**config.mk**
```make
export PLATFORM = asap7
export DESIGN_NAME = sa_tile_sched
export DESIGN_NICKNAME = d
export VERILOG_FILES = /design/src/rtl/sa_tile_sched.sv
export SDC_FILE = /design/constraint.sdc
export NUM_CORES = 1
export LEC_CHECK = 0
export BUFFER_PORTS_ARGS = -buffer_cell BUFx2_ASAP7_75t_R
export CORE_AREA = 1 1 31.7 31.9
export CORNER = BC
export DETAILED_ROUTE_END_ITERATION = 6
export DIE_AREA = 0 0 32.7 32.9
export PLACE_DENSITY = 0.52
export SYNTH_ARGS = -nofsm -noshare
export SYNTH_HDL_FRONTEND = slang
export SYNTH_SLANG_ARGS = --single-unit
```
**constraint.sdc**
```tcl
# times in ps, capacitances in fF
create_clock -name clk -period 651 [get_ports clk]
set_clock_uncertainty 20 [all_clocks]
set_input_delay 97.65 -clock clk [delete_from_list [all_inputs] [get_ports clk]]
set_output_delay 97.65 -clock clk [all_outputs]
set_load 5 [all_outputs]
```
**src/rtl/sa_tile_sched.sv**
```systemverilog
// Tile scheduler for a weight-stationary systolic array: per weight tile it
// loads SYSTOLIC_WIDTH weight rows, flushes the transposer, streams A rows,
// then drains PIPE_LAT cycles of results into sp_2.
// Ports: clk, rst_n (async, active-high); job inputs start/abort/rows/tiles/
// a_base/w_base/o_base/hash_ready; read port rd_en/rd_sel/rd_addr; write port
// wr_en/wr_addr; systolic and transposer controls; busy/done/state_o status.
module sa_tile_sched #(
    parameter int SYSTOLIC_WIDTH = 4,
    parameter int PIPE_LAT       = 5
) (
    input  logic        clk,
    input  logic        rst_n,
    input  logic        start,
    input  logic        abort,
    input  logic [15:0] rows,
    input  logic [15:0] tiles,
    input  logic [31:0] a_base,
    input  logic [31:0] w_base,
    input  logic [31:0] o_base,
    input  logic        hash_ready,
    output logic        rd_en,
    output logic        rd_sel,
    output logic [31:0] rd_addr,
    output logic        wr_en,
    output logic [31:0] wr_addr,
    output logic        sys_enable,
    output logic        sys_state,
    output logic        sys_mode,
    output logic        trans_select,
    output logic        trans_rst_sync,
    output logic        busy,
    output logic        done,
    output logic [3:0]  state_o
);

    typedef enum logic [3:0] {
        S_FREE     = 4'd0,
        S_LOADW1   = 4'd4,
        S_LOADW2   = 4'd5,
        S_CALC     = 4'd6,
        S_WAITHASH = 4'd7,
        S_DRAIN    = 4'd8
    } state_t;

    localparam logic [15:0] SW_LAST = 16'(SYSTOLIC_WIDTH - 1);
    localparam logic [15:0] PL_LAST = 16'(PIPE_LAT - 1);
    localparam logic [31:0] SW_STEP = 32'(SYSTOLIC_WIDTH);

    state_t              r_state;
    logic [15:0]         r_cnt;
    logic [15:0]         r_tcnt;
    logic [15:0]         r_tile;
    logic [15:0]         r_rows;
    logic [15:0]         r_tiles;
    logic [31:0]         r_abase;
    logic [31:0]         r_wnext;
    logic [31:0]         r_rd_addr;
    logic [31:0]         r_wr_addr;
    logic [PIPE_LAT-1:0] r_pipe;
    logic                r_rd_en;
    logic                r_rd_sel;
    logic                r_sys_en;
    logic                r_sys_state;
    logic                r_trans_sel;
    logic                r_trans_rst;
    logic                r_busy;
    logic                r_done;
    logic                w_calc_rd;

    // Only A-row reads produce a result that must be written back.
    assign w_calc_rd = r_rd_en & r_rd_sel;

    always_ff @(posedge clk or posedge rst_n) begin
        if (rst_n) begin
            r_state     <= S_FREE;
            r_cnt       <= '0;
            r_tcnt      <= '0;
            r_tile      <= '0;
            r_rows      <= '0;
            r_tiles     <= '0;
            r_abase     <= '0;
            r_wnext     <= '0;
            r_rd_addr   <= '0;
            r_wr_addr   <= '0;
            r_pipe      <= '0;
            r_rd_en     <= 1'b0;
            r_rd_sel    <= 1'b0;
            r_sys_en    <= 1'b0;
            r_sys_state <= 1'b0;
            r_trans_sel <= 1'b0;
            r_trans_rst <= 1'b0;
            r_busy      <= 1'b0;
            r_done      <= 1'b0;
        end else begin
            r_done    <= 1'b0;
            r_pipe[0] <= w_calc_rd;
            for (int i = 1; i < PIPE_LAT; i++) begin
                r_pipe[i] <= r_pipe[i-1];
            end
            // Output address advances after each write; across tiles this
            // yields o_base + t*rows + n without a multiplier.
            if (r_pipe[PIPE_LAT-1]) begin
                r_wr_addr <= r_wr_addr + 32'd1;
            end
            if (abort) begin
                r_state     <= S_FREE;
                r_pipe      <= '0;
                r_rd_en     <= 1'b0;
                r_rd_sel    <= 1'b0;
                r_rd_addr   <= '0;
                r_sys_en    <= 1'b0;
                r_sys_state <= 1'b0;
                r_trans_sel <= 1'b0;
                r_trans_rst <= 1'b0;
                r_busy      <= 1'b0;
            end else begin
                unique case (r_state)
                    S_FREE: begin
                        if (start && rows != 16'd0 && tiles != 16'd0) begin
                            r_state     <= S_LOADW1;
                            r_rows      <= rows;
                            r_tiles     <= tiles;
                            r_abase     <= a_base;
                            r_tile      <= '0;
                            r_cnt       <= '0;
                            r_wr_addr   <= o_base;
                            r_rd_en     <= 1'b1;
                            r_rd_sel    <= 1'b0;
                            r_rd_addr   <= w_base;
                            r_wnext     <= w_base + SW_STEP;
                            r_sys_en    <= 1'b1;
                            r_sys_state <= 1'b0;
                            r_trans_sel <= 1'b0;
                            r_trans_rst <= 1'b1;
                            r_busy      <= 1'b1;
                        end else if (start) begin
                            r_done <= 1'b1;
                        end
                    end
                    S_LOADW1: begin
                        r_trans_rst <= 1'b0;
                        if (r_cnt == SW_LAST) begin
                            r_state <= S_LOADW2;
                            r_cnt   <= '0;
                            r_rd_en <= 1'b0;
                        end else begin
                            r_cnt     <= r_cnt + 16'd1;
                            r_rd_addr <= r_rd_addr + 32'd1;
                        end
                    end
                    S_LOADW2: begin
                        if (r_cnt == SW_LAST) begin
                            r_state     <= S_CALC;
                            r_cnt       <= '0;
                            r_tcnt      <= '0;
                            r_rd_en     <= 1'b1;
                            r_rd_sel    <= 1'b1;
                            r_rd_addr   <= r_abase;
                            r_sys_state <= 1'b1;
                            r_trans_sel <= 1'b0;
                        end else begin
                            r_cnt <= r_cnt + 16'd1;
                        end
                    end
                    S_CALC: begin
                        if (r_cnt == r_rows - 16'd1) begin
                            r_state  <= S_DRAIN;
                            r_cnt    <= '0;
                            r_rd_en  <= 1'b0;
                            r_rd_sel <= 1'b0;
                        end else begin
                            r_cnt     <= r_cnt + 16'd1;
                            r_rd_addr <= r_rd_addr + 32'd1;
                            // Ping-pong the transposer every SW A rows.
                            if (r_tcnt == SW_LAST) begin
                                r_tcnt      <= '0;
                                r_trans_sel <= ~r_trans_sel;
                            end else begin
                                r_tcnt <= r_tcnt + 16'd1;
                            end
                        end
                    end
                    S_DRAIN: begin
                        if (r_cnt == PL_LAST) begin
                            r_cnt       <= '0;
                            r_sys_en    <= 1'b0;
                            r_sys_state <= 1'b0;
                            if (r_tile == r_tiles - 16'd1) begin
                                r_state     <= S_FREE;
                                r_done      <= 1'b1;
                                r_busy      <= 1'b0;
                                r_trans_sel <= 1'b0;
                            end else begin
                                r_state <= S_WAITHASH;
                                r_tile  <= r_tile + 16'd1;
                            end
                        end else begin
                            r_cnt <= r_cnt + 16'd1;
                        end
                    end
                    S_WAITHASH: begin
                        if (hash_ready) begin
                            r_state     <= S_LOADW1;
                            r_cnt       <= '0;
                            r_rd_en     <= 1'b1;
                            r_rd_sel    <= 1'b0;
                            r_rd_addr   <= r_wnext;
                            r_wnext     <= r_wnext + SW_STEP;
                            r_sys_en    <= 1'b1;
                            r_trans_sel <= 1'b0;
                            r_trans_rst <= 1'b1;
                        end
                    end
                    default: r_state <= S_FREE;
                endcase
            end
        end
    end

    assign rd_en          = r_rd_en;
    assign rd_sel         = r_rd_sel;
    assign rd_addr        = r_rd_addr;
    assign wr_en          = r_pipe[PIPE_LAT-1];
    assign wr_addr        = r_wr_addr;
    assign sys_enable     = r_sys_en;
    assign sys_state      = r_sys_state;
    assign sys_mode       = 1'b0;
    assign trans_select   = r_trans_sel;
    assign trans_rst_sync = r_trans_rst;
    assign busy           = r_busy;
    assign done           = r_done;
    assign state_o        = r_state;

endmodule

```
==> metrics.txt, run 1 <==
worst min-delay path startpoint=r_pipe[3]$_DFF_PP0_; vias in the first global route=16,500; post-CTS setup buffer count=0; type of the worst setup path=reg -> reg; cts-stage hold buffer count=0; total routed wire length on the M2 layer=2.70 mm; power per cell area=11,000 nW/µm²; core area=944 µm²; starting density of the core=0.247; worst r2r path cells=8; async set-reset flop share out of synthesis=1.00; clock slew at reported path FFs=15 ps; final routed wire length divided by cell count=2.78 µm; crit-path cells=AND4x1 > AND4x1 > XNOR2x2 > OR4x1 > OR5x1 > OAI21x1 > OA21x2 > AO21x1; CP arrival=473 ps; count of instances resized after the clock tree is built=0; count of mapped cells out of synthesis=1,742; Top Ports=211; sum of routed wire length over all layers=6.66 mm; fraction of final layout cells with drive strength greater than 1=0.306; setup repair after global routing missed its margin=no; depth of the CTS H-tree=1; worst voltage drop across the vdd grid=0.00323 V; die boundary height=32.9 µm; setup violation total in the final timing report=0; HPWL after detailed placement=4.99 mm; DRC violations left=0; Clk Latency, worst-skew pair=68 ps; portion of the clock cycle consumed by the worst path in the final layout=0.683; final standard cell utilization of the core=0.281; clk root buf=BUFx8_ASAP7_75t_R; number of vias per cell after detailed routing=7.83; diode count=0; total routing usage reported by global routing=0.0716; post-placement cell count=2,366; endpoint required time on the critical path=679 ps; count of vias placed by the detailed router=18,700; global-route wire length before repair=9.82 mm; count of buffering cells on the critical path with inverters included=0; slew at the pin closest to its max-slew limit=254 ps; worst slew margin relative to its limit=0.207; ANT nets after route=0; worst reg2reg path endpoint=rd_addr[20]$_DFFE_PP0P_; DR iter-0 viols=406; final layout net count=2,230; DIE WIDTH=32.7 µm; site row count=114; mean post-synth cell area=0.134 µm²; time the worst path needs with I/O delays and setup=445 ps; Worst Path Max Fanout=24; synth-to-layout area growth=13.8%; kind of capture point of the worst setup path=register; critical path startpoint=r_rows[0]$_DFFE_PP0P_; Port Buf Inserts=209; cell repeated most along the worst path=AND4x1_ASAP7_75t_R; Top Family by Delay on Critical Path=simple AND/OR/NAND/NOR gates; Main synth FF type=DFFASRHQNx1_ASAP7_75t_R; total negative setup slack=0 ps; fin cells=2,391; overflow left after global routing=0; Clock Path Buffers=3; count of synthesis-stage warnings from yosys=1; M3 routed WL=3.11 mm; clock tree from TritonCTS=built; longest individual stage delay on the worst path=71 ps; synthesized cell area=233 µm²; post-synthesis cell type count=46; area of the die=1080 µm²; R2R Path Start=r_rows[0]$_DFFE_PP0P_; Initial DRT Pass Iterations=4; kind of start point of the critical path=register; fmax=2250 MHz; max-cap violations=0; FF-to-FF setup slack=206 ps; sequential share of the synthesized area=0.366; instance count along the most critical hold path=1; amount of wire on M4 after detailed routing=625 µm; cell at the slowest stage of the critical path=OAI21x1_ASAP7_75t_R; Final Hold Violating Endpoints=0; depth of the critical timing path with buffers and inverters included=8; total number of clock tree sinks=225; pin count of the biggest net entering global routing=97; routability-driven placement congestion ratio=0.570; class of the most critical hold timing path=reg -> reg; clock buffer count from CTS=15; Pins Over Slew Limit=0; leak pwr=134 nW; end point of the worst hold path=r_pipe[4]$_DFF_PP0_; flip-flop and latch count after synthesis=225; result of the run=finished, final reports clean
synthesized netlist by cell type, types with 2 or more instances:
cell type | count | area (µm²)
OA22x2_ASAP7_75t_R | 3 | 0.437
AND4x1_ASAP7_75t_R | 51 | 5.21
NOR3x1_ASAP7_75t_R | 10 | 1.60
BUFx6f_ASAP7_75t_R | 3 | 0.437
AO32x1_ASAP7_75t_R | 44 | 5.13
OR5x1_ASAP7_75t_R | 23 | 2.68
BUFx3_ASAP7_75t_R | 12 | 1.05
NOR2x1_ASAP7_75t_R | 57 | 4.99
AOI211x1_ASAP7_75t_R | 3 | 0.525
NAND2x1_ASAP7_75t_R | 150 | 13.1
AO22x1_ASAP7_75t_R | 7 | 0.919
OR2x2_ASAP7_75t_R | 41 | 3.59
AO21x1_ASAP7_75t_R | 147 | 12.9
AND2x2_ASAP7_75t_R | 74 | 6.47
AND5x1_ASAP7_75t_R | 12 | 1.40
OA222x2_ASAP7_75t_R | 4 | 0.700
XOR2x2_ASAP7_75t_R | 26 | 4.17
AO211x2_ASAP7_75t_R | 2 | 0.467
OA211x2_ASAP7_75t_R | 30 | 3.50
OAI21x1_ASAP7_75t_R | 49 | 5.72
NAND3x1_ASAP7_75t_R | 6 | 0.962
DFFASRHQNx1_ASAP7_75t_R | 225 | 85.3
OAI22x1_ASAP7_75t_R | 8 | 1.17
OA31x2_ASAP7_75t_R | 11 | 2.41
OA21x2_ASAP7_75t_R | 127 | 13.0
BUFx2_ASAP7_75t_R | 97 | 7.07
OR3x1_ASAP7_75t_R | 61 | 5.34
AOI21x1_ASAP7_75t_R | 23 | 2.68
XNOR2x2_ASAP7_75t_R | 45 | 7.22
OA221x2_ASAP7_75t_R | 2 | 0.467
AO31x2_ASAP7_75t_R | 17 | 3.97
INVx1_ASAP7_75t_R | 183 | 8.00
AO222x2_ASAP7_75t_R | 4 | 0.700
AND3x1_ASAP7_75t_R | 80 | 7.00
AOI22x1_ASAP7_75t_R | 5 | 0.729
AO221x1_ASAP7_75t_R | 39 | 5.69
OR4x1_ASAP7_75t_R | 52 | 5.31
metrics by stage:
stage                     power (mW)  setup WS, ps  hold slack [ps]  cell area (µm²)
after CTS                       2.93           209             16.9              265
final                           2.93           206             17.0              265
after global placement          2.49           207             17.0              260
after detailed placement        2.50           204             16.3              260
after global routing            3.03           194             16.7              265
after floorplan                 2.27           106             15.7              243
worst max path at each step:
| stage | to | slack [ps] |
|---|---|---|
| 6_report | rd_addr[20]$_DFFE_PP0P_ | 206 |
| 5_1_grt | rd_addr[20]$_DFFE_PP0P_ | 194 |
| 4_1_cts | r_wnext[31]$_DFFE_PP0P_ | 209 |
| 3_5_place_dp | r_tiles[14]$_DFFE_PP0P_ | 204 |
| 3_3_place_gp | r_tiles[14]$_DFFE_PP0P_ | 207 |
| 2_1_floorplan | busy$_DFFE_PP0P_ | 106 |
cell usage in the layout, fill, tap and decap left out, types with 4 or more instances in the layout:
cell and instances:
BUFx2_ASAP7_75t_R 209, OA211x2_ASAP7_75t_R 30, AND4x1_ASAP7_75t_R 51, NOR2x1_ASAP7_75t_R 57
AO221x1_ASAP7_75t_R 39, OA21x2_ASAP7_75t_R 127, NAND2x1_ASAP7_75t_R 150, INVx1_ASAP7_75t_R 182
NAND3x1_ASAP7_75t_R 6, AO32x1_ASAP7_75t_R 44, OAI21x1_ASAP7_75t_R 49, OR3x1_ASAP7_75t_R 60
AO21x1_ASAP7_75t_R 147, XOR2x2_ASAP7_75t_R 26, AND3x1_ASAP7_75t_R 80, NOR3x1_ASAP7_75t_R 10
AND5x1_ASAP7_75t_R 12, BUFx3_ASAP7_75t_R 15, OA31x2_ASAP7_75t_R 11, AO222x2_ASAP7_75t_R 4
BUFx16f_ASAP7_75t_R 12, XNOR2x2_ASAP7_75t_R 45, OA222x2_ASAP7_75t_R 4, AOI22x1_ASAP7_75t_R 5
AND2x2_ASAP7_75t_R 74, AO22x1_ASAP7_75t_R 7, OR2x2_ASAP7_75t_R 41, DFFASRHQNx1_ASAP7_75t_R 225
AOI21x1_ASAP7_75t_R 23, OAI22x1_ASAP7_75t_R 8, AO31x2_ASAP7_75t_R 17, OR5x1_ASAP7_75t_R 23
INVx5_ASAP7_75t_R 5, TIEHIx1_ASAP7_75t_R 225, OR4x1_ASAP7_75t_R 52
kinds of logic after synthesis:
group                      count (synthesis)  synth area share
other                                      2          0.000375
buffers and inverters                    297            0.0718
DFF                                      225             0.366
and+or+nand+nor                          619             0.249
AOI/OAI and AO/OA                        526             0.262
adders and majority gates                  1          0.000563
xor gates and xnor gates                  72            0.0496
per-layer routing:
metal	global-route usage	share of wire	vias up
M6	0	0	0
M5	0.0148	0.033	0
M7	0	0	-
M3	0.140	0.47	1165
M4	0.0177	0.094	196
M1	-	-	6697
M2	0.178	0.41	10700
power breakdown:
part / leakage, nW / internal, mW / total (mW) / switching, mW
sequential: 25.4 / 0.734 / 0.960 / 0.226
clock: 5.40 / 0.218 / 0.427 / 0.209
combinational: 104 / 0.721 / 1.54 / 0.818
registers in the layout (all words and copies together), names as in the netlist, 4 cells and up:
signal	flops
r_tile	16
wr_addr	32
r_tcnt	16
r_tiles	16
r_rows	16
r_cnt	16
rd_addr	32
r_wnext	32
state_o	4
r_pipe	5
r_abase	32
layout make-up:
class,instances,area (µm²)
tap,286,8.34
sequential,225,85.3
inverter,184,8.09
clock inverter,8,0.744
timing repair buffer,227,17.0
fill,4348,679
tie,226,9.89
clock buffer,17,4.84
multi-input combinational,1218,131
(Power assumes the default switching activity.)
==> run 2: changes to the inputs <==
ABC_AREA = 1   (was unset)
CORE_AREA = 1 1 31.8 32   (was 1 1 31.7 31.9)
DIE_AREA = 0 0 32.8 33   (was 0 0 32.7 32.9)
clock period = 460 ps   (was 651 ps; I/O delays follow)
==> run 2 against run 1 <==
Routed wire length shrank 3.4%. First-iteration DRC count shrank 36%. Largest power group unchanged. Core utilization grew 0.91 points. Sequential share of layout area shrank 1.1 points. Register-to-register slack lost 140 ps. The flow now finishes with violations (negative hold slack). Via count shrank 5.3%.
==> metrics.txt, run 2 <==
total routing usage reported by global routing=0.0696; time the worst path needs with I/O delays and setup=398 ps; depth of the critical timing path with buffers and inverters included=13; leak pwr=138 nW; Worst Path Max Fanout=23; Initial DRT Pass Iterations=5; Clk Latency, worst-skew pair=67 ps; overflow left after global routing=0; cell types with the highest counts after synthesis=INVx1_ASAP7_75t_R (241), DFFASRHQNx1_ASAP7_75t_R (225), NAND2x1_ASAP7_75t_R (211); fmax=2510 MHz; critical path startpoint=state_o[3]$_DFFE_PP0P_; kind of start point of the critical path=register; cell taking the most area after synthesis=DFFASRHQNx1_ASAP7_75t_R; type of the worst setup path=reg -> reg; endpoint required time on the critical path=491 ps; R2R Path Start=state_o[3]$_DFFE_PP0P_; clk root buf=BUFx8_ASAP7_75t_R; global-route wire length before repair=9.50 mm; class of the most critical hold timing path=in -> async; FF-to-FF setup slack=62 ps; power per cell area=16,000 nW/µm²; post-placement cell count=2,474; end point of the critical path=r_wnext[26]$_DFFE_PP0P_; starting density of the core=0.248; synthesized cell area=235 µm²; portion of the clock cycle consumed by the worst path in the final layout=0.865; crit-path cells=NAND2x2 > NOR2x2 > NAND2x1 > OAI21x1 > NAND2x1 > NOR2x1 > NAND3x2 > NOR3x2 > NAND2x2 > NOR2x2 > AOI21x1 > OAI21x1 > NAND2x1; diode count=0; worst reg2reg path endpoint=r_wnext[26]$_DFFE_PP0P_; depth of the CTS H-tree=1; failing checks=negative hold slack; vias in the first global route=16,100; clock slew at reported path FFs=12 ps; most common cell after layout, fill and taps aside=BUFx2_ASAP7_75t_R; Final Hold Violating Endpoints=1; Top Family by Delay on Critical Path=simple AND/OR/NAND/NOR gates; synth-to-layout area growth=16.8%; slew at the pin closest to its max-slew limit=273 ps; sequential share of the synthesized area=0.363; fraction of final layout cells with drive strength greater than 1=0.246; count of vias placed by the detailed router=17,700; mean post-synth cell area=0.130 µm²; final layout net count=2,392; final routed wire length divided by cell count=2.52 µm; pin count of the biggest net entering global routing=105; longest individual stage delay on the worst path=60 ps; Clock Path Buffers=3; core area=946 µm²; Port Buf Inserts=209; post-synthesis cell type count=44; ANT nets after route=0; setup repair after global routing missed its margin=no; worst hold slack=-7.05 ps; count of synthesis-stage warnings from yosys=1; fin cells=2,553; worst slew margin relative to its limit=0.146; cell repeated most along the worst path=NAND2x1_ASAP7_75t_R; kind of capture point of the worst setup path=register; final-layout fill cell count=4,394; DRC violations left=0; setup violation total in the final timing report=0; flip-flop and latch count after synthesis=225; DR iter-0 viols=261; count of mapped cells out of synthesis=1,810; worst voltage drop across the vdd grid=0.00401 V; Main synth FF type=DFFASRHQNx1_ASAP7_75t_R; clock buffer count from CTS=16; sum of routed wire length over all layers=6.43 mm; result of the run=finished with violations; cell at the slowest stage of the critical path=DFFASRHQNx1_ASAP7_75t_R; async set-reset flop share out of synthesis=1.00; total number of clock tree sinks=225; die boundary height=33 µm; most area-consuming cells after synthesis=DFFASRHQNx1_ASAP7_75t_R (36%), NAND2x1_ASAP7_75t_R (7.9%), AO21x1_ASAP7_75t_R (7.3%), NOR2x1_ASAP7_75t_R (6.6%), OAI21x1_ASAP7_75t_R (5.9%); Pins Over Slew Limit=0; HPWL after detailed placement=4.90 mm; clock tree from TritonCTS=built; total negative setup slack=0 ps; area of the die=1080 µm²; worst r2r path cells=13; count of buffering cells on the critical path with inverters included=0; commonest non-fill, non-tap cells in the layout=BUFx2_ASAP7_75t_R (266), INVx1_ASAP7_75t_R (240), DFFASRHQNx1_ASAP7_75t_R (225), TIEHIx1_ASAP7_75t_R (225), NAND2x1_ASAP7_75t_R (211); number of vias per cell after detailed routing=6.95; Top Ports=211; CP arrival=429 ps; site row count=114; library cell with the highest instance count after synthesis=INVx1_ASAP7_75t_R; top cell type's share of synthesized area=0.363; DIE WIDTH=32.8 µm; max-cap violations=0; final standard cell utilization of the core=0.290; routability-driven placement congestion ratio=0.547
==> run 2: cell types whose count changed in the layout (fill, tap and decap cells not counted), moves of 45 or more <==
cell | before | now
INVx1_ASAP7_75t_R | 182 | 240
AO21x1_ASAP7_75t_R | 147 | 195
NOR2x1_ASAP7_75t_R | 57 | 177
OAI21x1_ASAP7_75t_R | 49 | 119
NAND2x1_ASAP7_75t_R | 150 | 211
BUFx2_ASAP7_75t_R | 209 | 266
OR3x1_ASAP7_75t_R | 60 | 2
XOR2x2_ASAP7_75t_R | 26 | 71
OA21x2_ASAP7_75t_R | 127 | 37
==> run 2: area by class of cell <==
type                            count  area [µm²]  share of cell area
Clock buffer                       23        5.66              0.0206
Clock inverter                      3       0.248            0.000904
Inverter                          249        11.1              0.0406
Multi-Input combinational cell   1255         132               0.482
Sequential cell                   225        85.3               0.311
Tap cell                          286        8.34              0.0304
Tie cell                          226        9.89              0.0360
Timing Repair Buffer              286        21.6              0.0788
==> run 2: timing repair <==
action / CTS / global route
resized for setup: 0 / 0
setup buffers: 0 / 0
hold buffers: 52 / 1
endpoints found under the hold margin: 52 / 1
==> run 2: worst register-to-register path, stage delays in order, from the launching register on <==
cell,delay (ps)
DFFASRHQNx1_ASAP7_75t_R,60
NAND2x2_ASAP7_75t_R,50
NOR2x2_ASAP7_75t_R,53
NAND2x1_ASAP7_75t_R,34
OAI21x1_ASAP7_75t_R,21
NAND2x1_ASAP7_75t_R,17
NOR2x1_ASAP7_75t_R,20
NAND3x2_ASAP7_75t_R,18
NOR3x2_ASAP7_75t_R,22
NAND2x2_ASAP7_75t_R,22
NOR2x2_ASAP7_75t_R,14
AOI21x1_ASAP7_75t_R,12
OAI21x1_ASAP7_75t_R,8
NAND2x1_ASAP7_75t_R,11
==> run 2: worst min-delay path by stage <==
stage,start,to,slack (ps),cells past startpoint
6_report,rst_n,wr_addr[5]$_DFF_PP0_,-7,2
5_1_grt,a_base[28],r_abase[28]$_DFFE_PP0P_,0.07,3
4_1_cts,o_base[31],wr_addr[31]$_DFF_PP0_,0.02,3
3_5_place_dp,r_pipe[0]$_DFF_PP0_,r_pipe[1]$_DFF_PP0_,17,1
3_3_place_gp,r_pipe[0]$_DFF_PP0_,r_pipe[1]$_DFF_PP0_,17,1
2_1_floorplan,r_pipe[0]$_DFF_PP0_,r_pipe[1]$_DFF_PP0_,16,1
==> run 2: cells by family after synthesis <==
| logic type | after synthesis | share of synthesized area |
|---|---|---|
| AOI/OAI and AO/OA | 461 | 0.211 |
| xor gates and xnor gates | 86 | 0.0588 |
| buffers and inverters | 328 | 0.0743 |
| DFF | 225 | 0.363 |
| other | 2 | 0.000372 |
| and+or+nand+nor | 708 | 0.292 |
==> run 2: per-layer routing <==
layer	wire, µm	global-route usage	vias to the layer above
M7	0	0	-
M6	0	0	0
M5	192	0.0138	0
M4	477	0.0150	145
M3	3120	0.142	861
M2	2640	0.167	10100
M1	-	-	6591
==> run 2: power breakdown <==
group	switching (mW)	internal (mW)	total [mW]
registers	0.290	1.08	1.37
logic	1.45	0.955	2.40
clock network	0.289	0.341	0.630
total	2.03	2.37	4.40
==> run 2: per-stage QoR <==
stage	power [mW]	area, µm²	worst slack [ps]	hold WS, ps
2_1_floorplan	3.36	245	137	15.7
3_3_place_gp	3.77	265	78.8	16.8
3_5_place_dp	3.78	265	72.2	16.8
4_1_cts	4.43	274	68.9	0.0225
5_1_grt	4.57	274	47.1	0.0664
6_report	4.40	274	62.3	-7.05
==> run 3: changes to the inputs <==
clock period = 490 ps   (was 460 ps; I/O delays follow)
==> run 3 against run 2 <==
Critical path depth is 3 lower. Non-clock buffer count is 23 lower. Routed wire length hardly changed. Largest cell class unchanged. Register-to-register slack better by 5 ps. Cell area is 0.51% lower. Power is 6.1% lower. The run now ends clean. Via count is 0.51% higher. Clock power is 3.2% lower.
==> metrics.txt, run 3 (synthesis gave the netlist of run 2 again) <==
count of vias placed by the detailed router=17,800; fraction of final layout cells with drive strength greater than 1=0.238; power per cell area=15,200 nW/µm²; worst hold slack=4.39 ps; vias in the first global route=16,400; Internal Pwr Total=2.22 mW; sum of routed wire length over all layers=6.43 mm; FF-to-FF setup slack=67 ps; kind of start point of the critical path=register; kind of capture point of the worst setup path=register; R2R Path Start=state_o[3]$_DFFE_PP0P_; routability-driven placement congestion ratio=0.555; Clock Path Buffers=3; count of instances resized after the clock tree is built=0; clock buffer count from CTS=16; clock slew at reported path FFs=17 ps; crit-path cells=INVx3 > NOR2x2 > NAND2x2 > NOR2x1 > OAI21x1 > NAND2x1 > AOI21x1 > BUFx6f > NAND2x1 > OAI21x1; instance count along the most critical hold path=3; DR iter-0 viols=309; starting density of the core=0.248; Final Hold Violating Endpoints=0; clock tree from TritonCTS=built; class of the most critical hold timing path=in -> reg; core area=946 µm²; area taken by flip-flops and latches=85.3 µm²; clk root buf=BUFx8_ASAP7_75t_R; total routing usage reported by global routing=0.0704; Initial DRT Pass Iterations=4; most common cell after layout, fill and taps aside=BUFx2_ASAP7_75t_R; total negative setup slack=0 ps; worst min-delay path startpoint=o_base[6]; total number of clock tree sinks=225; Pins Over Slew Limit=0; critical path startpoint=state_o[3]$_DFFE_PP0P_; Top Ports=211; DRC violations left=0; overflow left after global routing=0; global-route wire length before repair=9.60 mm; longest individual stage delay on the worst path=62 ps; Worst Path Max Fanout=43; worst reg2reg path endpoint=rd_addr[22]$_DFFE_PP0P_; slew at the pin closest to its max-slew limit=218 ps; setup violation total in the final timing report=0; commonest non-fill, non-tap cells in the layout=BUFx2_ASAP7_75t_R (247), INVx1_ASAP7_75t_R (240), DFFASRHQNx1_ASAP7_75t_R (225), TIEHIx1_ASAP7_75t_R (225), NAND2x1_ASAP7_75t_R (211); Switching Fraction=0.463; count of buffering cells on the critical path with inverters included=2; area of the die=1080 µm²; number of vias per cell after detailed routing=7.05; endpoint required time on the critical path=519 ps; type of the worst setup path=reg -> reg; end point of the worst hold path=wr_addr[6]$_DFF_PP0_; worst slew margin relative to its limit=0.318; fmax=2370 MHz; final-layout fill cell count=4,345; diode count=0; HPWL after detailed placement=4.89 mm; site row count=114; cell at the slowest stage of the critical path=DFFASRHQNx1_ASAP7_75t_R; Port Buf Inserts=209; total area of multi-input combinational cells=132 µm²; pin count of the biggest net entering global routing=98; ANT nets after route=0; max-cap violations=0; setup repair after global routing missed its margin=no; relative contribution of sequential cells to total power=0.311; share of total power in combinational logic=0.542; time the worst path needs with I/O delays and setup=423 ps; worst r2r path cells=10; Post-Layout Inst Area=273 µm²; leak pwr=137 nW; portion of the clock cycle consumed by the worst path in the final layout=0.863; Clk Latency, worst-skew pair=68 ps; relative contribution of the clock network to total power=0.148; switching power of the nets=1.91 mW; result of the run=finished, final reports clean; DIE WIDTH=32.8 µm; final layout net count=2,369; depth of the CTS H-tree=1; final routed wire length divided by cell count=2.54 µm; standard cell area after detailed placement=264 µm²; worst voltage drop across the vdd grid=0.00418 V; Top Family by Delay on Critical Path=simple AND/OR/NAND/NOR gates; CP arrival=451 ps; synth-to-layout area growth=16.2%; die boundary height=33 µm
## run 3: per-layer routing
layer / track usage / routed length, µm / vias up
M7: 0 / 0 / -
M6: 0 / 0 / 0
M5: 0.0138 / 179 / 0
M4: 0.0155 / 525 / 157
M3: 0.143 / 3100 / 909
M2: 0.170 / 2630 / 10200
M1: - / - / 6546
## run 3: worst max path at each step
stage	cells past startpoint	end	slack (ps)
floorplan	13	rd_addr[5]$_DFFE_PP0P_	163
global placement	15	r_wnext[30]$_DFFE_PP0P_	73
detailed placement	15	r_wnext[30]$_DFFE_PP0P_	76
CTS	15	r_wnext[30]$_DFFE_PP0P_	73
global route	10	rd_addr[22]$_DFFE_PP0P_	50
finish	10	rd_addr[22]$_DFFE_PP0P_	67
## run 3: area by class of cell
cell class	instances	area share
Multi-Input combinational cell	1255	0.484
Sequential cell	225	0.313
Timing Repair Buffer	263	0.0723
Inverter	249	0.0408
Tie cell	226	0.0362
Tap cell	286	0.0306
Clock buffer	22	0.0209
Clock inverter	5	0.00246
## run 3: worst reg2reg max path, delay by kind of cell, from the launching register on
kind                   cells  stage delay, ps
buffers and inverters      2              49
flip-flops                 1              62
AND/OR/NAND/NOR            5             203
AO/OA/AOI/OAI              3              71
## run 3: timing repair
action,in CTS,in global routing
hold endpoints to repair,35,0
setup buffers,0,0
hold buffers,35,0
## run 3: through the flow
step / power (mW) / setup WS, ps / util / std cells
floorplan: 3.15 / 163 / - / 2034
global placement: 3.52 / 73.4 / 0.279 / 2469
detailed placement: 3.53 / 75.8 / 0.279 / 2469
CTS: 4.16 / 72.8 / 0.289 / 2531
global route: 4.29 / 50.4 / 0.289 / 2531
finish: 4.13 / 67.2 / 0.289 / 2531
## run 3: power by group through the flow
stage,Combinational (mW),Clock [mW],Sequential [mW]
global placement,2.22,0,1.30
CTS,2.25,0.622,1.29
floorplan,1.90,0,1.25
finish,2.24,0.610,1.29
global route,2.34,0.642,1.31
detailed placement,2.24,0,1.30
